This design was run with modified .lib files in place of the original ASAP7 PDK's. Gate delays, capacitances and power were changed (see the excerpt below), so these are not the results of the original ASAP7. The PDK's .lef, .gds and wire RC files are unchanged.

[src/rtl/fir_seq_ctrl.sv]
// fir_seq_ctrl -- sequencer for the 4-bank x 10-tap reconfigurable FIR.
//
// Loads NBANK banks of NTAP coefficients from a host valid/ready stream.
// Each bank is buffered, then written to the filter as an (NTAP+1)-cycle
// update burst that starts with a zero word. GAP idle cycles follow each
// burst. In run mode every accepted sample strobe becomes a one-cycle FirIn
// pulse plus an (NTAP+1)-cycle read/MAC window on the latched bank.
//
// Ports
//   iClk12M, iRst         12 MHz clock, asynchronous active-high reset
//   iEnSample600k         one-cycle sample strobe
//   iCfgStart             pulse, starts a full coefficient load
//   iCoefValid/iCoefData  host coefficient stream, oCoefReady accepts it
//   iRunEn                level, enables sample sequencing
//   iBankSel/iPulseIn     bank and symbol captured at each served strobe
//   oCoeffUpdateFlag/oWtDtRam/oMemRdFlag/oModuleSel/oFirIn  filter controls
//   oLoadDone             one-cycle pulse when the full load has finished
//   oBusy                 high outside IDLE and RUN_WAIT
//   oSampleMiss           sticky, a strobe was dropped
//
// state    | meaning
// ---------+-----------------------------------------------------------
// IDLE     | after reset, waiting for the first load request
// COLLECT  | accepting NTAP coefficients of the current bank
// WRITE    | update burst, zero word then the NTAP buffered words
// GAP      | GAP quiet cycles after a burst
// RUN_WAIT | all banks loaded, waiting for a strobe or a reload
// RUN_RD   | read/MAC window for one sample

module fir_seq_ctrl #(
    parameter int NTAP  = 10,
    parameter int NBANK = 4,
    parameter int GAP   = 5
) (
    input  logic        iClk12M,
    input  logic        iRst,
    input  logic        iEnSample600k,
    input  logic        iCfgStart,
    input  logic        iCoefValid,
    input  logic [15:0] iCoefData,
    output logic        oCoefReady,
    input  logic        iRunEn,
    input  logic [1:0]  iBankSel,
    input  logic [2:0]  iPulseIn,
    output logic        oCoeffUpdateFlag,
    output logic [15:0] oWtDtRam,
    output logic        oMemRdFlag,
    output logic [1:0]  oModuleSel,
    output logic [2:0]  oFirIn,
    output logic        oLoadDone,
    output logic        oBusy,
    output logic        oSampleMiss
);

    localparam int TMAX = (NTAP > GAP) ? NTAP : GAP;
    localparam int TW   = $clog2(TMAX + 1);
    localparam int CW   = $clog2(NTAP + 1);

    localparam logic [2:0] S_IDLE     = 3'd0;
    localparam logic [2:0] S_COLLECT  = 3'd1;
    localparam logic [2:0] S_WRITE    = 3'd2;
    localparam logic [2:0] S_GAP      = 3'd3;
    localparam logic [2:0] S_RUN_WAIT = 3'd4;
    localparam logic [2:0] S_RUN_RD   = 3'd5;

    logic [2:0]    state_q, state_d;
    logic [TW-1:0] tmr_q, tmr_d;
    logic [CW-1:0] cnt_q, cnt_d;
    logic [1:0]    bank_q, bank_d;
    logic [1:0]    rbank_q, rbank_d;
    logic [2:0]    rpulse_q, rpulse_d;
    logic          pend_q, pend_d;
    logic [15:0]   coef_q [NTAP];

    logic          ready_q, ready_d;
    logic          upd_q, upd_d;
    logic [15:0]   wdat_q, wdat_d;
    logic          mrd_q, mrd_d;
    logic [1:0]    msel_q, msel_d;
    logic [2:0]    firin_q, firin_d;
    logic          done_q, done_d;
    logic          busy_q, busy_d;
    logic          miss_q, miss_d;

    logic          accept;
    logic          start_req;
    logic [CW-1:0] widx;

    // ready is only ever high in COLLECT, so this is the handshake
    assign accept    = ready_q & iCoefValid;
    // a reload requested during a read window is replayed from RUN_WAIT
    assign start_req = iCfgStart | pend_q;
    // the timer counts NTAP..0 through a burst; word index trails by one
    assign widx      = CW'(NTAP - 1) - CW'(tmr_q);

    always_comb begin
        state_d  = state_q;
        tmr_d    = tmr_q;
        cnt_d    = cnt_q;
        bank_d   = bank_q;
        rbank_d  = rbank_q;
        rpulse_d = rpulse_q;
        pend_d   = pend_q;
        ready_d  = 1'b0;
        upd_d    = 1'b0;
        wdat_d   = 16'h0000;
        mrd_d    = 1'b0;
        msel_d   = msel_q;
        firin_d  = 3'b000;
        done_d   = 1'b0;
        miss_d   = miss_q;

        if (iEnSample600k && (state_q inside {S_COLLECT, S_WRITE, S_GAP, S_RUN_RD}))
            miss_d = 1'b1;

        case (state_q)
            S_IDLE: begin
                if (iCfgStart) begin
                    state_d = S_COLLECT;
                    bank_d  = 2'd0;
                    cnt_d   = '0;
                    ready_d = 1'b1;
                end
            end
            S_COLLECT: begin
                ready_d = 1'b1;
                if (accept) begin
                    cnt_d = cnt_q + 1'b1;
                    if (cnt_q == CW'(NTAP - 1)) begin
                        ready_d = 1'b0;
                        state_d = S_WRITE;
                        tmr_d   = TW'(NTAP);
                    end
                end
            end
            S_WRITE: begin
                upd_d  = 1'b1;
                msel_d = bank_q;
                wdat_d = (tmr_q == TW'(NTAP)) ? 16'h0000 : coef_q[widx];
                if (tmr_q == '0) begin
                    state_d = S_GAP;
                    tmr_d   = TW'(GAP - 1);
                end else begin
                    tmr_d = tmr_q - 1'b1;
                end
            end
            S_GAP: begin
                if (tmr_q == '0) begin
                    if (bank_q != 2'(NBANK - 1)) begin
                        bank_d  = bank_q + 1'b1;
                        cnt_d   = '0;
                        ready_d = 1'b1;
                        state_d = S_COLLECT;
                    end else begin
                        done_d  = 1'b1;
                        state_d = S_RUN_WAIT;
                    end
                end else begin
                    tmr_d = tmr_q - 1'b1;
                end
            end
            S_RUN_WAIT: begin
                if (start_req) begin
                    // reload wins; a coincident enabled strobe is lost
                    if (iEnSample600k && iRunEn)
                        miss_d = 1'b1;
                    state_d = S_COLLECT;
                    bank_d  = 2'd0;
                    cnt_d   = '0;
                    pend_d  = 1'b0;
                    ready_d = 1'b1;
                end else if (iEnSample600k && iRunEn) begin
                    rbank_d  = iBankSel;
                    rpulse_d = iPulseIn;
                    tmr_d    = TW'(NTAP);
                    state_d  = S_RUN_RD;
                end
            end
            S_RUN_RD: begin
                mrd_d   = 1'b1;
                msel_d  = rbank_q;
                firin_d = (tmr_q == TW'(NTAP)) ? rpulse_q : 3'b000;
                if (iCfgStart)
                    pend_d = 1'b1;
                if (tmr_q == '0)
                    state_d = S_RUN_WAIT;
                else
                    tmr_d = tmr_q - 1'b1;
            end
            default: state_d = S_IDLE;
        endcase

        busy_d = !((state_d == S_IDLE) || (state_d == S_RUN_WAIT));
    end

    always_ff @(posedge iClk12M or posedge iRst) begin
        if (iRst) begin
            state_q  <= S_IDLE;
            tmr_q    <= '0;
            cnt_q    <= '0;
            bank_q   <= '0;
            rbank_q  <= '0;
            rpulse_q <= '0;
            pend_q   <= 1'b0;
            ready_q  <= 1'b0;
            upd_q    <= 1'b0;
            wdat_q   <= '0;
            mrd_q    <= 1'b0;
            msel_q   <= '0;
            firin_q  <= '0;
            done_q   <= 1'b0;
            busy_q   <= 1'b0;
            miss_q   <= 1'b0;
        end else begin
            state_q  <= state_d;
            tmr_q    <= tmr_d;
            cnt_q    <= cnt_d;
            bank_q   <= bank_d;
            rbank_q  <= rbank_d;
            rpulse_q <= rpulse_d;
            pend_q   <= pend_d;
            ready_q  <= ready_d;
            upd_q    <= upd_d;
            wdat_q   <= wdat_d;
            mrd_q    <= mrd_d;
            msel_q   <= msel_d;
            firin_q  <= firin_d;
            done_q   <= done_d;
            busy_q   <= busy_d;
            miss_q   <= miss_d;
        end
    end

    always_ff @(posedge iClk12M or posedge iRst) begin
        if (iRst) begin
            for (int i = 0; i < NTAP; i++)
                coef_q[i] <= '0;
        end else if (accept) begin
            coef_q[cnt_q] <= iCoefData;
        end
    end

    assign oCoefReady       = ready_q;
    assign oCoeffUpdateFlag = upd_q;
    assign oWtDtRam         = wdat_q;
    assign oMemRdFlag       = mrd_q;
    assign oModuleSel       = msel_q;
    assign oFirIn           = firin_q;
    assign oLoadDone        = done_q;
    assign oBusy            = busy_q;
    assign oSampleMiss      = miss_q;

endmodule

[config.mk]
export PLATFORM = asap7
export DESIGN_NAME = fir_seq_ctrl
export DESIGN_NICKNAME = d
export VERILOG_FILES = /design/src/rtl/fir_seq_ctrl.sv
export SDC_FILE = /design/constraint.sdc
export NUM_CORES = 1
export LEC_CHECK = 0
export ABC_AREA = 1
export BUFFER_PORTS_ARGS = -buffer_cell BUFx4_ASAP7_75t_R
export CAP_MARGIN = 10
export CELL_PAD_IN_SITES_DETAIL_PLACEMENT = 1
export CELL_PAD_IN_SITES_GLOBAL_PLACEMENT = 2
export CORE_ASPECT_RATIO = 0.6
export CORE_MARGIN = 1.5
export CORE_UTILIZATION = 43
export CORNER = TC
export DETAILED_ROUTE_END_ITERATION = 8
export GPL_ROUTABILITY_DRIVEN = 1
export GPL_TIMING_DRIVEN = 0
export PLACE_DENSITY_LB_ADDON = 0.1
export SLEW_MARGIN = 10
export SYNTH_ARGS = -nofsm -noshare
export SYNTH_HDL_FRONTEND = slang
export SYNTH_SLANG_ARGS = --single-unit
export TC_NLDM_LIB_FILES = /design/modified/asap7sc7p5t_AO_RVT_TT_nldm_211120.lib /design/modified/asap7sc7p5t_INVBUF_RVT_TT_nldm_220122.lib /design/modified/asap7sc7p5t_OA_RVT_TT_nldm_211120.lib /design/modified/asap7sc7p5t_SIMPLE_RVT_TT_nldm_211120.lib /design/modified/asap7sc7p5t_SEQ_RVT_TT_nldm_220123.lib
[constraint.sdc]
# times in ps, capacitances in fF
create_clock -name iClk12M -period 495 [get_ports iClk12M]
set_input_delay 0 -clock iClk12M [delete_from_list [all_inputs] [get_ports iClk12M]]
set_output_delay 0 -clock iClk12M [all_outputs]
set_load 2 [all_outputs]
[asap7_excerpts/config.mk]
# Some lines of asap7/config.mk
# The design's config.mk overrides what is set with ?=.
export DONT_USE_CELLS          = *x1p*_ASAP7* *xp*_ASAP7*
export DONT_USE_CELLS          += SDF* ICG*
export IO_PLACER_H             ?= M4
export IO_PLACER_V             ?= M5
export MIN_ROUTING_LAYER       ?= M2
export MIN_CLK_ROUTING_LAYER   ?= M4
export MAX_ROUTING_LAYER       ?= M7
[asap7_excerpts/tech.lef]
# Some lines of asap7/lef/asap7_tech_1x_201209.lef
LAYER M2
  TYPE ROUTING ;
  DIRECTION HORIZONTAL ;
  WIDTH 0.018 ;
  PITCH 0.045 0.036 ;
END M2
LAYER M3
  TYPE ROUTING ;
  DIRECTION VERTICAL ;
  PITCH 0.036 ;
  WIDTH 0.018 ;
END M3
LAYER M4
  TYPE ROUTING ;
  DIRECTION HORIZONTAL ;
  PITCH 0.048 ;
  WIDTH 0.024 ;
END M4
LAYER M5
  TYPE ROUTING ;
  DIRECTION VERTICAL ;
  PITCH 0.048 ;
  WIDTH 0.024 ;
END M5
LAYER M6
  TYPE ROUTING ;
  DIRECTION HORIZONTAL ;
  PITCH 0.064 ;
  WIDTH 0.032 ;
END M6
LAYER M7
  TYPE ROUTING ;
  DIRECTION VERTICAL ;
  PITCH 0.064 ;
  WIDTH 0.032 ;
  TYPE ROUTING ;
  DIRECTION VERTICAL ;
END M7
# Some lines of asap7/lef/asap7sc7p5t_28_R_1x_220121a.lef
SITE asap7sc7p5t
  CLASS CORE ;
  SIZE 0.054 BY 0.270 ;
END asap7sc7p5t
[asap7_excerpts/setRC.tcl]
# Some lines of asap7/setRC.tcl
# kohm/um and fF/um, for estimates until the routed wires are extracted.
set_layer_rc -layer M2 -resistance 4.62311E-02 -capacitance 1.84542E-01
set_layer_rc -layer M3 -resistance 3.63251E-02 -capacitance 1.53955E-01
set_layer_rc -layer M4 -resistance 2.03083E-02 -capacitance 1.89434E-01
set_layer_rc -layer M5 -resistance 1.93005E-02 -capacitance 1.71593E-01
set_layer_rc -layer M6 -resistance 1.18619E-02 -capacitance 1.76146E-01
set_layer_rc -layer M7 -resistance 1.25311E-02 -capacitance 1.47030E-01
set_wire_rc -signal -resistance 3.23151E-02 -capacitance 1.73323E-01
set_wire_rc -clock -resistance 5.13971E-02 -capacitance 1.44549E-01
[asap7_excerpts/modified/cells.lib]
/* Modified .lib (not the original ASAP7 values) */
/* An excerpt, not the whole library; the values are the modified ones that the flow read. Cells:
   for some kinds of gate, the type with the most instances after synthesis of the first run. Some
   cells of the worst setup path after layout of the first run are included. Delay tables are given
   for some arcs of that path, cut to the rows and columns near its slews and loads. Where several
   tables fit an arc's edges, the slowest sets its delay; tables that set no delay on this path are
   left out. The other tables are samples, cut to their first index points. Units and nominal
   conditions, the same in each file, are given once. Everything else is left out. */
/* /design/modified/asap7sc7p5t_AO_RVT_TT_nldm_211120.lib (modified) */
library (asap7sc7p5t_AO_RVT_TT_nldm_211120) {
  delay_model : table_lookup;
  capacitive_load_unit (1,ff);
  leakage_power_unit : "1pW";
  time_unit : "1ps";
  voltage_unit : "1V";
  input_threshold_pct_fall : 50;
  input_threshold_pct_rise : 50;
  nom_voltage : 0.7;
  output_threshold_pct_fall : 50;
  output_threshold_pct_rise : 50;
  slew_lower_threshold_pct_fall : 10;
  slew_lower_threshold_pct_rise : 10;
  slew_upper_threshold_pct_fall : 90;
  slew_upper_threshold_pct_rise : 90;
  lu_table_template (delay_template_7x7_x1) {
    variable_1 : input_net_transition;
    variable_2 : total_output_net_capacitance;
  }
  power_lut_template (power_template_7x7_x1) {
    variable_1 : input_transition_time;
    variable_2 : total_output_net_capacitance;
  }
  cell (AO21x1_ASAP7_75t_R) {
    area : 0.08748;
    leakage_power () {
      value : 162.586;
    }
    pin (Y) {
      direction : output;
      function : "(A1 * A2) + (B)";
      max_capacitance : 46.08;
      timing () {
        related_pin : "B";
        timing_sense : positive_unate;
        timing_type : combinational;
        when : "(!A1 * A2)";
        cell_rise (delay_template_7x7_x1) {
          index_1 ("20, 40");
          index_2 ("0.72, 1.44");
          values ( \
            "18.483, 21.5831", \
            "22.6296, 25.7789" \
          );
        }
      }
      internal_power () {
        related_pin : "B";
        when : "(!A1 * !A2)";
        rise_power (power_template_7x7_x1) {
          index_1 ("5, 10, 20");
          index_2 ("0.72, 1.44");
          values ( \
            "0.0909648, 0.0946134", \
            "0.0872208, 0.0906633", \
            "0.0835524, 0.0864537" \
          );
        }
      }
    }
    pin (A1) {
      direction : input;
      capacitance : 0.43926;
      rise_capacitance : 0.43926;
      fall_capacitance : 0.432508;
    }
    pin (A2) {
      direction : input;
      capacitance : 0.450316;
      rise_capacitance : 0.450316;
      fall_capacitance : 0.449992;
    }
    pin (B) {
      direction : input;
      capacitance : 0.450882;
      rise_capacitance : 0.445963;
      fall_capacitance : 0.450882;
    }
  }
}
/* /design/modified/asap7sc7p5t_INVBUF_RVT_TT_nldm_220122.lib (modified) */
library (asap7sc7p5t_INVBUF_RVT_TT_nldm_211120) {
  lu_table_template (delay_template_7x7_x1) {
    variable_1 : input_net_transition;
    variable_2 : total_output_net_capacitance;
  }
  cell (BUFx2_ASAP7_75t_R) {
    area : 0.0729;
    leakage_power () {
      value : 206.003;
    }
    pin (Y) {
      direction : output;
      function : "A";
      max_capacitance : 92.16;
      timing () {
        related_pin : "A";
        timing_sense : positive_unate;
        timing_type : combinational;
        cell_fall (delay_template_7x7_x1) {
          index_1 ("40, 80");
          index_2 ("5.76, 11.52");
          values ( \
            "65.0256, 81.3513", \
            "80.8093, 97.3113" \
          );
        }
      }
    }
    pin (A) {
      direction : input;
      capacitance : 0.384681;
      rise_capacitance : 0.384681;
      fall_capacitance : 0.384646;
    }
  }
  cell (INVx1_ASAP7_75t_R) {
    area : 0.04374;
    leakage_power () {
      value : 49.624;
    }
    pin (Y) {
      direction : output;
      function : "!A";
      max_capacitance : 46.08;
      timing () {
        related_pin : "A";
        timing_sense : negative_unate;
        timing_type : combinational;
        cell_rise (delay_template_7x7_x1) {
          index_1 ("40, 80");
          index_2 ("1.44, 2.88, 5.76");
          values ( \
            "20.4916, 27.9537, 39.5623", \
            "27.8421, 38.3533, 53.7764" \
          );
        }
      }
    }
    pin (A) {
      direction : input;
      capacitance : 0.626127;
      rise_capacitance : 0.626127;
      fall_capacitance : 0.625843;
    }
  }
}
/* /design/modified/asap7sc7p5t_OA_RVT_TT_nldm_211120.lib (modified) */
library (asap7sc7p5t_OA_RVT_TT_nldm_211120) {
  lu_table_template (delay_template_7x7_x1) {
    variable_1 : input_net_transition;
    variable_2 : total_output_net_capacitance;
  }
  power_lut_template (power_template_7x7_x1) {
    variable_1 : input_transition_time;
    variable_2 : total_output_net_capacitance;
  }
  cell (OAI21x1_ASAP7_75t_R) {
    area : 0.11664;
    leakage_power () {
      value : 124.676;
    }
    pin (Y) {
      direction : output;
      function : "(!A1 * !A2) + (!B)";
      max_capacitance : 46.08;
      timing () {
        related_pin : "A1";
        timing_sense : negative_unate;
        timing_type : combinational;
        cell_rise (delay_template_7x7_x1) {
          index_1 ("5, 10");
          index_2 ("0.72, 1.44, 2.88");
          values ( \
            "12.5012, 15.9495, 22.793", \
            "14.3368, 17.8197, 24.7064" \
          );
        }
      }
      internal_power () {
        related_pin : "B";
        when : "(!A1 * A2)";
        rise_power (power_template_7x7_x1) {
          index_1 ("5, 10");
          index_2 ("0.72, 1.44, 2.88");
          values ( \
            "0.200609, 0.202764, 0.206226", \
            "0.194766, 0.198668, 0.200087" \
          );
        }
      }
    }
    pin (A1) {
      direction : input;
      capacitance : 0.800928;
      rise_capacitance : 0.800928;
      fall_capacitance : 0.789876;
    }
    pin (A2) {
      direction : input;
      capacitance : 0.685798;
      rise_capacitance : 0.685798;
      fall_capacitance : 0.685744;
    }
    pin (B) {
      direction : input;
      capacitance : 0.900497;
      rise_capacitance : 0.898956;
      fall_capacitance : 0.900497;
    }
  }
}
/* /design/modified/asap7sc7p5t_SIMPLE_RVT_TT_nldm_211120.lib (modified) */
library (asap7sc7p5t_SIMPLE_RVT_TT_nldm_211120) {
  lu_table_template (delay_template_7x7_x1) {
    variable_1 : input_net_transition;
    variable_2 : total_output_net_capacitance;
  }
  cell (AND3x1_ASAP7_75t_R) {
    area : 0.08748;
    leakage_power () {
      value : 89.6764;
    }
    pin (Y) {
      direction : output;
      function : "(A * B * C)";
      max_capacitance : 46.08;
      timing () {
        related_pin : "A";
        timing_sense : positive_unate;
        timing_type : combinational;
        cell_rise (delay_template_7x7_x1) {
          index_1 ("5, 10");
          index_2 ("0.72, 1.44");
          values ( \
            "32.8548, 38.5284", \
            "34.7985, 40.5431" \
          );
        }
      }
    }
    pin (A) {
      direction : input;
      capacitance : 0.542575;
      rise_capacitance : 0.541974;
      fall_capacitance : 0.542575;
    }
    pin (B) {
      direction : input;
      capacitance : 0.508774;
      rise_capacitance : 0.508774;
      fall_capacitance : 0.497813;
    }
    pin (C) {
      direction : input;
      capacitance : 0.508107;
      rise_capacitance : 0.508107;
      fall_capacitance : 0.496135;
    }
  }
  cell (NAND2x1_ASAP7_75t_R) {
    area : 0.08748;
    leakage_power () {
      value : 141.415;
    }
    pin (Y) {
      direction : output;
      function : "(!A) + (!B)";
      max_capacitance : 46.08;
      timing () {
        related_pin : "A";
        timing_sense : negative_unate;
        timing_type : combinational;
        cell_rise (delay_template_7x7_x1) {
          index_1 ("40, 80, 160");
          index_2 ("0.72, 1.44, 2.88");
          values ( \
            "26.6644, 31.6504, 40.1815", \
            "36.489, 43.5594, 54.9401", \
            "50.5415, 60.191, 75.7111" \
          );
        }
      }
    }
    pin (A) {
      direction : input;
      capacitance : 0.663423;
      rise_capacitance : 0.663423;
      fall_capacitance : 0.639161;
    }
    pin (B) {
      direction : input;
      capacitance : 0.663522;
      rise_capacitance : 0.662525;
      fall_capacitance : 0.663522;
    }
  }
  cell (NOR2x1_ASAP7_75t_R) {
    area : 0.08748;
    leakage_power () {
      value : 82.8834;
    }
    pin (Y) {
      direction : output;
      function : "(!A * !B)";
      max_capacitance : 46.08;
      timing () {
        related_pin : "B";
        timing_sense : negative_unate;
        timing_type : combinational;
        cell_fall (delay_template_7x7_x1) {
          index_1 ("20, 40");
          index_2 ("5.76, 11.52");
          values ( \
            "35.1588, 57.6227", \
            "43.6726, 66.0821" \
          );
        }
      }
    }
    pin (A) {
      direction : input;
      capacitance : 0.741006;
      rise_capacitance : 0.71317;
      fall_capacitance : 0.741006;
    }
    pin (B) {
      direction : input;
      capacitance : 0.752713;
      rise_capacitance : 0.752713;
      fall_capacitance : 0.750885;
    }
  }
  cell (OR3x1_ASAP7_75t_R) {
    area : 0.08748;
    leakage_power () {
      value : 127.435;
    }
    pin (Y) {
      direction : output;
      function : "(A) + (B) + (C)";
      max_capacitance : 46.08;
      timing () {
        related_pin : "A";
        timing_sense : positive_unate;
        timing_type : combinational;
        cell_rise (delay_template_7x7_x1) {
          index_1 ("5, 10");
          index_2 ("0.72, 1.44, 2.88");
          values ( \
            "16.6309, 20.4562, 27.7259", \
            "18.7255, 22.5436, 29.8248" \
          );
        }
      }
    }
    pin (A) {
      direction : input;
      capacitance : 0.573764;
      rise_capacitance : 0.573764;
      fall_capacitance : 0.57173;
    }
    pin (B) {
      direction : input;
      capacitance : 0.53647;
      rise_capacitance : 0.525491;
      fall_capacitance : 0.53647;
    }
    pin (C) {
      direction : input;
      capacitance : 0.536748;
      rise_capacitance : 0.524744;
      fall_capacitance : 0.536748;
    }
  }
  cell (TIEHIx1_ASAP7_75t_R) {
    area : 0.04374;
    leakage_power () {
      value : 1.06974;
    }
    pin (H) {
      direction : output;
      function : "1";
    }
  }
  cell (XOR2x2_ASAP7_75t_R) {
    area : 0.16038;
    leakage_power () {
      value : 272.796;
    }
    pin (Y) {
      direction : output;
      function : "(A * !B) + (!A * B)";
      max_capacitance : 92.16;
      timing () {
        related_pin : "A";
        timing_sense : positive_unate;
        timing_type : combinational;
        when : "!B";
        cell_rise (delay_template_7x7_x1) {
          index_1 ("5, 10");
          index_2 ("1.44, 2.88, 5.76");
          values ( \
            "37.8516, 44.2711, 55.273", \
            "39.8338, 46.2489, 57.2506" \
          );
        }
      }
    }
    pin (A) {
      direction : input;
      capacitance : 0.773503;
      rise_capacitance : 0.704883;
      fall_capacitance : 0.773503;
    }
    pin (B) {
      direction : input;
      capacitance : 0.816506;
      rise_capacitance : 0.816506;
      fall_capacitance : 0.810043;
    }
  }
}
/* /design/modified/asap7sc7p5t_SEQ_RVT_TT_nldm_220123.lib (modified) */
library (asap7sc7p5t_SEQ_RVT_TT_nldm_220123) {
  lu_table_template (delay_template_7x7) {
    variable_1 : input_net_transition;
    variable_2 : total_output_net_capacitance;
  }
  power_lut_template (passive_power_template_7x1) {
    variable_1 : input_transition_time;
  }
  cell (DFFASRHQNx1_ASAP7_75t_R) {
    area : 0.37908;
    leakage_power () {
      value : 450.146;
    }
    pin (QN) {
      direction : output;
      function : "IQN";
      max_capacitance : 46.08;
      timing () {
        related_pin : "CLK";
        timing_sense : non_unate;
        timing_type : rising_edge;
        cell_fall (delay_template_7x7) {
          index_1 ("20, 40");
          index_2 ("2.88, 5.76");
          values ( \
            "104.121, 123.462", \
            "112.282, 131.63" \
          );
        }
      }
    }
    pin (CLK) {
      direction : input;
      capacitance : 0.370319;
      rise_capacitance : 0.370319;
      fall_capacitance : 0.368877;
      internal_power () {
        when : "(!D * !RESETN * !SETN * !QN)";
        rise_power (passive_power_template_7x1) {
          index_1 ("5, 10, 20");
          values ( \
            "0.152198, 0.150542, 0.14776" \
          );
        }
      }
    }
    pin (D) {
      direction : input;
      capacitance : 0.449343;
      rise_capacitance : 0.449343;
      fall_capacitance : 0.447004;
    }
    pin (RESETN) {
      direction : input;
      capacitance : 0.591832;
      rise_capacitance : 0.591832;
      fall_capacitance : 0.589859;
    }
    pin (SETN) {
      direction : input;
      capacitance : 0.86356;
      rise_capacitance : 0.861792;
      fall_capacitance : 0.86356;
    }
    ff (IQN,IQNN) {
      clear : "!SETN";
      clocked_on : "CLK";
      next_state : "!D";
      preset : "!RESETN";
    }
  }
}
(results with the modified .lib)
; ---- The excerpt's cells in the synthesized netlist of the first run
[synth_cells_by_type]
columns = cell, count, total_area_um2
row1 = DFFASRHQNx1, 206, 78.090
row2 = OAI21x1, 192, 22.395
row3 = INVx1, 173, 7.567
row4 = AO21x1, 164, 14.347
row5 = NOR2x1, 106, 9.273
row6 = BUFx2, 52, 3.791
row7 = NAND2x1, 32, 2.799
row8 = AND3x1, 3, 0.262
row9 = XOR2x2, 2, 0.321
row10 = OR3x1, 2, 0.175
row11 = TIEHIx1, 1, 0.044
row12 = types not in the excerpt (17), 201, 25.019
row13 = total, 1134, 164.083

; ---- Cell delays on the worst setup path of the routed design of the first run
; With extracted wires. A load is pins plus wire; the timer also models wire resistance, so a delay can differ from the table's value at that load.
[layout_launch]
path_kind = register to register
launch_clk_at_ps = 138.3
[layout_arcs]
columns = cell, arc, edge_in_out, input_wire_delay_ps, input_slew_ps, load_cap_fF, cell_delay_ps, t_out_ps
row1 = DFFASRHQNx1, CLK->QN, rise->fall, 0.0, 22.7, 3.18, 107.1, 245.4
row2 = INVx1, A->Y, fall->rise, 0.3, 58.7, 2.33, 29.3, 275.0
row3 = NOR2x1, B->Y, rise->fall, 0.2, 34.9, 7.96, 49.0, 324.3
row4 = NAND2x1, A->Y, fall->rise, 0.9, 85.4, 0.69, 37.2, 362.3
row5 = INVx1, A->Y, rise->fall, 0.1, 36.4, 7.16, 36.3, 398.7
row6 = BUFx2, A->Y, fall->fall, 3.4, 57.6, 7.44, 76.1, 478.2
row7 = NOR2x1, B->Y, fall->rise, 1.7, 53.8, 0.62, 19.7, 499.6
row8 = AO21x1, B->Y, rise->rise, 0.1, 23.8, 0.58, 18.6, 518.3
row9 = BUFx2, A->Y, rise->rise, 0.0, 11.0, 0.59, 29.1, 547.4
[layout_path_end]
arrival_time_ps = 547.5
required_time_ps = 608.1
path_slack_ps = 60.6

(results with the modified .lib)
==> results of run 1 <==
-- worst max-delay path, cell delays in order (launching register included) --
cell         delay [ps]
DFFASRHQNx1         107
INVx1                29
NOR2x1               49
NAND2x1              37
INVx1                36
BUFx2                76
NOR2x1               20
AO21x1               19
BUFx2                29
-- layer usage --
metal | share of wire (%) | routed length (um) | GRT usage (%) | up-vias
M3 | 44 | 1999 | 19.69 | 690
M4 | 10 | 452 | 3.056 | 58
M6 | 0 | 0 | 0 | 2
M2 | 44 | 1998 | 28.42 | 7234
M5 | 1.3 | 60 | 1.035 | 2
M7 | 0 | 0 | 0 | -
M1 | - | - | - | 4296
-- through the flow --
step | power [mW] | utilization [%]
final | 2.044 | 53.06
after global routing | 2.141 | 53.06
after CTS | 2.045 | 53.06
after detailed placement | 1.642 | 49.16
after global placement | 1.627 | 48.81
after floorplan | 1.419 | -
-- power by group --
group          leakage [nW]  switching (mW)  total (mW)  internal, mW
sequential             57.1           0.128       0.567         0.439
combinational           109           0.706        1.10         0.395
clock                  14.7           0.161       0.376         0.215
total                   181           0.995        2.04          1.05
-- flip-flops by register name (all words and copies together), names as in the netlist, 2 cells and up --
| register | count |
|---|---|
| oWtDtRam | 16 |
| tmr_q | 4 |
| rpulse_q | 3 |
| coef_q | 160 |
| bank_q | 2 |
| state_q | 3 |
| oModuleSel | 2 |
| cnt_q | 4 |
| oFirIn | 3 |
| rbank_q | 2 |
-- synth_stat cells --
master,n,area (sq um)
AND3x1,3,0.2624
INVx1,173,7.567
NAND2x2,11,1.604
BUFx6f,2,0.2916
BUFx2,52,3.791
OAI21x1,192,22.39
XNOR2x2,1,0.1604
OA22x2,2,0.2916
BUFx4f,3,0.3499
OR3x1,2,0.1750
XOR2x2,2,0.3208
NOR3x1,3,0.4811
NAND3x1,9,1.443
AOI211x1,3,0.5249
OA21x2,2,0.2041
INVx3,1,0.07290
TIEHIx1,1,0.04374
AND2x2,1,0.08748
AOI21x1,112,13.06
INVx2,4,0.2333
NAND2x1,32,2.799
DFFASRHQNx1,206,78.09
BUFx3,13,1.137
AO21x1,164,14.35
AO221x1,1,0.1458
AOI22x1,32,4.666
NOR2x1,106,9.273
BUFx12f,1,0.2624
-- worst max path at each step --
| stage | start | endpoint | slack [ps] | cells past startpoint |
|---|---|---|---|---|
| detailed placement | tmr_q[0]$_DFFE_PP0P_ | oWtDtRam[15]$_DFF_PP0_ | 77 | 8 |
| global route | cnt_q[1]$_DFFE_PP0P_ | coef_q[0]$_DFFE_PP0P_ | 38 | 8 |
| finish | cnt_q[1]$_DFFE_PP0P_ | coef_q[2]$_DFFE_PP0P_ | 61 | 8 |
| global placement | iRst | coef_q[54]$_DFFE_PP0P_ | -162 | 2 |
| CTS | cnt_q[1]$_DFFE_PP0P_ | coef_q[0]$_DFFE_PP0P_ | 58 | 8 |
| floorplan | iRst | bank_q[0]$_DFFE_PP0P_ | 66 | 1 |
-- kinds of logic (layout without fill, tap and decap cells) --
group	Yosys count	after routing	synth area share (%)
other	1	206	0.02666
xor gates and xnor gates	3	3	0.2932
AOI/OAI and AO/OA	508	508	33.91
and+or+nand+nor	167	167	9.828
DFF	206	206	47.59
buffers and inverters	249	442	8.353
-- timing repair --
item	CTS	global route
endpoints found under the setup margin	0	0
endpoints found under the hold margin	252	0
hold buffers	112	0
-- area by class of cell --
type	instances	area (sq um)	share of cell area, %
Inverter	178	7.917	3.993
Timing Repair Buffer	168	14.76	7.442
Clock inverter	4	0.2916	0.1471
Tie cell	206	9.010	4.545
Tap cell	138	4.024	2.030
Multi-Input combinational cell	678	72.24	36.44
Buffer	71	5.832	2.942
Clock buffer	21	6.094	3.074
Sequential cell	206	78.09	39.39
==> impl_metrics.toml, run 1 <==
[setup_path]
worst-path-max-fanout = 10
r2r_cells = 8
reg2reg_from = "cnt_q[1]$_DFFE_PP0P_"
critPathArrivalTime_ps = 547
endpoint_kind = "register"
r2r-end = "coef_q[2]$_DFFE_PP0P_"
startpoint_type = "register"
worstSetupPathType = "reg2reg"
worstPathRequired_ps = 608
rrSetupSlack_ps = 61

[clock_tree]
cts_root_buf = "BUFx8"
path_clk_slew_ps = 23
cts_resized = 0
htree_num_levels = 1
cts_tree = "built"
clk_latency_ps = 141
clk_path_buf_depth = 3
postCtsSetupBuffers = 0
clock-sinks = 206
cts_buffers = 15

[routing]
drc_errors = 0
drtAntennaViolNets = 0
num_vias = 12280
wl_per_cell_um = 2.701
dr.pass1.iters = 4
initialDrtViolationCount = 271
vias_per_cell = 7.354
drt-total-wl_mm = 4.511

[worst_hold_path]
min_to = "cnt_q[0]$_DFFE_PP0P_"
hold_start = "iCoefValid"
holdCritPathClass = "in2reg"
hold_depth = 8

[timing]
fmax_mhz = 2302
max-slew-margin-rel_pct = 49.42
finClkSkew_ps = 9.892
slew_violations = 0
rsz0062_at_grt = "false"
fin_crit_ps = 434.4
hold_violations = 0
tightestPinTransition_ps = 161.9
tns_ps = 0
finalSetupViolations = 0
fin_ws_ps = 60.59
finalCritPeriodShare_pct = 87.76
whs_ps = 11.62

[synth]
avgSynthCellArea_sq_um = 0.1447
yosysWarnings = 1
netlist_area_sq_um = 164.1
yosysUniqueCellTypes = 28
syn_inst = 1134
ys_ff_latch = 206
seq_area_frac_synth_pct = 47.59

[layout]
area_growth_pct = 20.83
n_antenna_cell = 0
nets = 1551
num-fill-cells = 2572
final_cell_mix = "206 x DFFASRHQNx1, 206 x TIEHIx1, 192 x OAI21x1"
layout-drive-gt1-share_pct = 18.86
final_design_area_no_fill_sq_um = 198.3
final_cells = 1670

[floorplanning]
coreArea_sq_um = 373.7
initial_core_util_pct = 43.91
rows = 55
die_y_um = 18.13
ios = 54
dieArea_sq_um = 511.6
die_w_um = 28.22

[global_route]
grt_pass1_vias = 10950
grt_max_degree = 53
grt-ovfl-total = 0
grt_pass1_wl_mm = 6.672
track_usage_pct = 10.65

[place]
preCtsSetupSlack_ps = 76.52
globalplace.congestion = 0.5897
placed_cells = 1533
post_dp_cell_area_sq_um = 183.7
portBuffers = 52
dpl.hpwl_mm = 3.221

[status]
status = "completed"

[power]
vdd_drop_max_mv = 3.088
p_per_area_nw_per_um2 = 10310
leakagePower_nw = 180.5

[run]
drv_cap = 0
No activity file was read; power rests on OpenSTA's default activity.
==> inputs of run 2 (changes only) <==
- ABC_AREA: 1 -> unset
- CAP_MARGIN: 10 -> 15
- PLACE_DENSITY: unset -> 0.87
- PLACE_DENSITY_LB_ADDON: 0.1 -> unset
(results with the modified .lib)
==> run 2 against run 1 <==
  * Power shrank 8.8%
  * Final cell count is 1.1% lower
  * Largest power group unchanged
  * Worst setup slack got worse by 29 ps
  * Critical path type unchanged
==> impl_metrics.toml, run 2 <==
[layout]
layout_commonest_cell = "BUFx2"
n_antenna_cell = 0
area_growth_pct = 16.79
nets = 1534
layout-drive-gt1-share_pct = 45.51
final_cell_mix = "316 x BUFx2, 227 x NAND2x1, 206 x DFFASRHQNx1, 206 x TIEHIx1, 190 x OA21x2"
top_register = "coef_q"
largest_register_ffs = 160

[setup_path]
startpoint_type = "register"
r2r-end = "oFirIn[2]$_DFF_PP0_"
startpoint = "tmr_q[0]$_DFFE_PP0P_"
worstPathRequired_ps = 604
endpoint_kind = "register"
crit_chain = "BUFx6f > INVx1 > BUFx2 > BUFx2 > OR4x1 > NOR2x1"
worst-path-max-fanout = 10
worstSetupPathType = "reg2reg"
slowest_delay_ps = 93
worstSetupEndpoint = "oFirIn[2]$_DFF_PP0_"
r2r_cells = 6
worst_path_max_delay_cell = "BUFx2"
reg2reg_from = "tmr_q[0]$_DFFE_PP0P_"
critPathArrivalTime_ps = 573
cp_common_cell = "BUFx2"
rrSetupSlack_ps = 31

[timing]
rsz0062_at_grt = "false"
fin_crit_ps = 463.8
fmax_mhz = 2156
tightestPinTransition_ps = 133.7
max-slew-margin-rel_pct = 58.22
finalSetupViolations = 0
fin_ws_ps = 31.20
hold_violations = 0
slew_violations = 0
finalCritPeriodShare_pct = 93.70
finClkSkew_ps = 11.76

[synth]
synth_simple_gate_area_share_pct = 17.62
ys_ff_latch = 206
yosysWarnings = 1
yosys_most_used_dff = "DFFASRHQNx1"
synth_area_leaders = "DFFASRHQNx1 47%, NAND2x1 12%, OA21x2 12%"
synth-xor-area-share_pct = 0.2914
yosys.area.top_type = "DFFASRHQNx1"
yosysUniqueCellTypes = 33
synth_commonest_cells = "252 x BUFx2, 227 x NAND2x1, 206 x DFFASRHQNx1"
synth_comb_area_leader = "compound AO/OA/AOI/OAI gates"
seq_area_frac_synth_pct = 47.30
netlist_area_sq_um = 165.1
synthAdderAreaFrac_pct = 0
async_flop_share_pct = 100.0
yosysMostFrequentCell = "BUFx2"
synth_top_area_share_pct = 47.30
avgSynthCellArea_sq_um = 0.1398
syn_inst = 1181
synth-compound-area-share_pct = 21.28

[power]
p_per_area_nw_per_um2 = 9668
design_power_total_mw = 1.864
leakagePower_nw = 196.8
vdd_drop_max_mv = 2.992

[floorplanning]
rows = 55
die_y_um = 18.18
dieArea_sq_um = 514.3
initial_core_util_pct = 43.99
coreArea_sq_um = 375.3
die_w_um = 28.30
ios = 54

[global_route]
grt_pass1_vias = 10620
track_usage_pct = 9.813
grt-ovfl-total = 0
grt_max_degree = 57
grt_pass1_wl_mm = 6.234

[routing]
num_vias = 11710
wl_per_cell_um = 2.530
drtAntennaViolNets = 0
initialDrtViolationCount = 195
drc_errors = 0
drt-total-wl_mm = 4.180
vias_per_cell = 7.088
dr.pass1.iters = 4

[clock_tree]
cts_tree = "built"
clk_path_buf_depth = 3
cts_buffers = 15
clock-sinks = 206
postCtsSetupBuffers = 0
htree_num_levels = 1
cts_root_buf = "BUFx8"
clk_latency_ps = 140
path_clk_slew_ps = 25

[status]
status = "completed"

[run]
drv_cap = 0

[place]
globalplace.congestion = 0.6046
dpl.hpwl_mm = 3.019
portBuffers = 37
preCtsSetupSlack_ps = 24.29

[worst_hold_path]
holdCritPathClass = "in2reg"
run 2: cell types whose count changed after synthesis, moves of 17 or more:
cell / change
OAI21x1: -186
OA21x2: +188
INVx1: -113
NOR2x1: -99
AO32x1: +17
AO21x1: -152
BUFx2: +200
AOI21x1: -61
OA211x2: +18
AOI22x1: -31
AND2x2: +54
NAND2x1: +195
run 2: kinds of logic (layout without fill, tap and decap cells):
family / count (synthesis) / in the layout
buffers and inverters: 324 / 452
XOR/XNOR: 3 / 3
other: 1 / 206
AO/OA/AOI/OAI: 318 / 318
flip-flops: 206 / 206
AND/OR/NAND/NOR: 329 / 329
run 2: worst min-delay path by stage:
| stage | start | to | slack (ps) | cells after the start |
|---|---|---|---|---|
| finish | iCoefData[5] | coef_q[85]$_DFFE_PP0P_ | 7 | 5 |
| floorplan | iEnSample600k | oSampleMiss$_DFF_PP0_ | 3 | 1 |
| detailed placement | iRst | cnt_q[3]$_DFFE_PP0P_ | 35 | 2 |
| global route | iCoefData[5] | coef_q[85]$_DFFE_PP0P_ | 3 | 5 |
| CTS | iCoefData[5] | coef_q[85]$_DFFE_PP0P_ | 3 | 5 |
| global placement | iEnSample600k | oSampleMiss$_DFF_PP0_ | 46 | 2 |
run 2: per-stage QoR:
step / util (%) / instance area [sq um] / setup TNS [ps] / instances / hold WS [ps]
final: 51.38 / 192.8 / 0 / 1652 / 6.690
after global routing: 51.38 / 192.8 / 0 / 1652 / 3.024
after CTS: 51.37 / 192.8 / 0 / 1652 / 3.031
after detailed placement: 48.73 / 182.9 / 0 / 1564 / 35.05
after global placement: 48.46 / 181.9 / -29364 / 1561 / 45.80
after floorplan: - / 174.1 / 0 / 1386 / 3.310
run 2: layer usage:
| metal | wire length, um | share of wire, % | global-route usage (%) | vias up |
|---|---|---|---|---|
| M1 | - | - | - | 4141 |
| M7 | 1 | 0.024 | 0 | - |
| M2 | 1789 | 43 | 25.67 | 6820 |
| M3 | 1785 | 43 | 17.60 | 663 |
| M5 | 79 | 1.9 | 1.224 | 4 |
| M6 | 0 | 0 | 0 | 2 |
| M4 | 524 | 13 | 3.799 | 80 |
run 2: layout make-up:
cell class	instances	area, sq um
buffer	263	19.55
clock buffer	21	4.986
clock inverter	3	0.2041
fill	2586	182.5
inverter	61	2.756
multi-input combinational	650	64.71
sequential	206	78.09
tap	138	4.024
tie	206	9.010
timing repair buffer	104	9.477
run 2: what timing repair did:
item,4_1_cts,5_1_grt
endpoints found under the hold margin,332,0
hold buffers,64,0
setup endpoints to repair,0,2
run 2: critical path, delay by kind of cell, from the launching register on:
| kind | cells | cell delay (ps) |
|---|---|---|
| AND/OR/NAND/NOR | 2 | 98 |
| buffers and inverters | 4 | 241 |
| flip-flops | 1 | 85 |
run 2: report_power, final:
group / total (mW) / internal, mW / switching, mW
Clock: 0.322 / 0.170 / 0.152
Combinational: 0.974 / 0.503 / 0.471
Sequential: 0.568 / 0.440 / 0.128
==> inputs of run 3 (changes only) <==
- CORE_MARGIN: 1.5 -> unset
(results with the modified .lib)
==> run 3 against run 2 <==
  * The flow now finishes with violations (negative hold slack)
  * Worst setup slack got worse by 14 ps
  * Maximum frequency fell by 3.0%
  * Final cell count did not move
  * Combinational power rose by 2%
  * First-iteration DRC count rose by 57%
  * Global-route usage rose by 1.5 points
  * Sequential power barely moved
  * Register-to-register slack got worse by 14 ps
  * Power rose by 2.5%
  * Clock skew fell by 1.1 ps
  * Clock power rose by 8.4%
  * Sequential share of layout area fell by 0.13 points
  * Critical endpoint is now oWtDtRam[4]$_DFF_PP0_
  * Largest cell class unchanged
==> impl_metrics.toml, run 3 (same netlist as run 2, synthesis figures left out) <==
[status]
status = "finished, violations left"
violations = "negative hold slack"

[clock_tree]
clk_latency_ps = 141
cts_root_buf = "BUFx8"
postCtsSetupBuffers = 0
htree_num_levels = 1
path_clk_slew_ps = 25
cts_tree = "built"
cts_buffers = 15
clock-sinks = 206
clk_path_buf_depth = 3

[global_route]
grt_pass1_wl_mm = 6.448
busiest_layer = "M2"
m4_usage_pct = 2.535
gr-usage-m3_pct = 20.15
grt-ovfl-total = 0
grt_pass1_vias = 10440
track_usage_pct = 11.27
grt_max_degree = 63
grt_use_m2_pct = 31.74

[timing]
fin_crit_ps = 478.3
tightestPinTransition_ps = 200.4
rsz0062_at_grt = "false"
hold_violations = 2
slew_violations = 0
max-slew-margin-rel_pct = 37.38
whs_ps = -0.7176
finalSetupViolations = 0
finalCritPeriodShare_pct = 96.62
finClkSkew_ps = 10.65
fmax_mhz = 2091

[setup_path]
critPathArrivalTime_ps = 594
worstPathRequired_ps = 610
endpoint_kind = "register"
startpoint = "tmr_q[0]$_DFFE_PP0P_"
startpoint_type = "register"
reg2reg_from = "tmr_q[0]$_DFFE_PP0P_"
worstSetupPathType = "reg2reg"
worst-path-max-fanout = 10

[power]
clockPowerShare_pct = 18.3
leakagePower_nw = 197.9
p_seq_share_pct = 29.8
vdd_drop_max_mv = 2.952
internal_power_mw = 1.133
p_switching_uw = 776.8
p_per_area_nw_per_um2 = 9874
design_power_total_mw = 1.910
swShare_pct = 40.67
p_comb_share_pct = 51.9

[floorplanning]
rows = 55
ios = 54
initial_core_util_pct = 44.08
dieArea_sq_um = 468.8
die_w_um = 27.30
die_y_um = 17.18
coreArea_sq_um = 374.5

[layout]
layout-drive-gt1-share_pct = 45.51
layout_commonest_cell = "BUFx2"
final_cell_mix = "316 x BUFx2, 227 x NAND2x1, 206 x DFFASRHQNx1, 206 x TIEHIx1, 190 x OA21x2"
nets = 1533
largest_register_ffs = 160
top_register = "coef_q"
n_antenna_cell = 0
regArea_sq_um = 78.09
multi_input_area_sq_um = 64.71
num-fill-cells = 2618
area_growth_pct = 17.18

[routing]
initialDrtViolationCount = 306
drt-total-wl_mm = 4.388
drtAntennaViolNets = 0
drc_errors = 0
num_vias = 11840
vias_per_cell = 7.165
wl_per_cell_um = 2.656
dr.pass1.iters = 5

[run]
drv_cap = 0

[worst_hold_path]
holdCritPathClass = "in2async"

[place]
portBuffers = 37
globalplace.congestion = 0.6157
dpl.hpwl_mm = 3.059
run 3: final timing paths:
path	to	slack, ps	depth (start not counted)
worst max-delay path	oWtDtRam[4]$_DFF_PP0_	17	7
worst min register to register	oModuleSel[0]$_DFFE_PP0P_	78	1
worst max register to register	oWtDtRam[4]$_DFF_PP0_	17	7
worst min-delay path	coef_q[107]$_DFFE_PP0P_	-0.7	6
min in group iClk12M	cnt_q[1]$_DFFE_PP0P_	5	6
max in group asynchronous	coef_q[129]$_DFFE_PP0P_	345	7
run 3: power groups by stage:
stage / Clock (mW) / Sequential (mW) / Combinational (mW)
6_report: 0.349 / 0.569 / 0.992
5_1_grt: 0.368 / 0.581 / 1.04
4_1_cts: 0.352 / 0.568 / 0.985
3_5_place_dp: 0 / 0.573 / 0.973
3_3_place_gp: 0 / 0.576 / 0.958
2_1_floorplan: 0 / 0.555 / 0.789
run 3: layout make-up:
cell class	instances	share of cell area, %
tap	138	2.080
clock buffer	22	2.849
clock inverter	3	0.2412
timing repair buffer	103	4.824
multi-input combinational	650	33.45
tie	206	4.658
sequential	206	40.37
buffer	263	10.11
inverter	61	1.424
run 3: through the flow:
stage          setup slack, ps  area [sq um]  setup TNS [ps]  cells  util [%]
2_1_floorplan            66.17         174.1               0   1386         -
3_3_place_gp            -171.0         181.9          -30497   1561     48.56
3_5_place_dp             17.13         182.9               0   1564     48.83
4_1_cts                  12.21         193.4               0   1652     51.65
5_1_grt                  8.375         193.4               0   1652     51.66
6_report                 16.71         193.4               0   1652     51.66
run 3: metal layers:
| metal | up-vias | wire, um |
|---|---|---|
| M5 | 2 | 73 |
| M7 | - | 0 |
| M3 | 730 | 1920 |
| M4 | 80 | 483 |
| M6 | 0 | 0 |
| M1 | 4140 | - |
| M2 | 6884 | 1910 |
run 3: timing repair:
item                                    CTS  global route
resized for setup                         0             1
hold endpoints to repair                326             0
endpoints found under the setup margin    0             6
hold buffers                             63             0
run 3: worst max-delay path, stage by stage (launching register included):
cell	delay, ps
DFFASRHQNx1	87
BUFx6f	47
BUFx2	64
BUFx2	81
BUFx3	76
NAND2x1	26
AO32x1	31
BUFx2	34
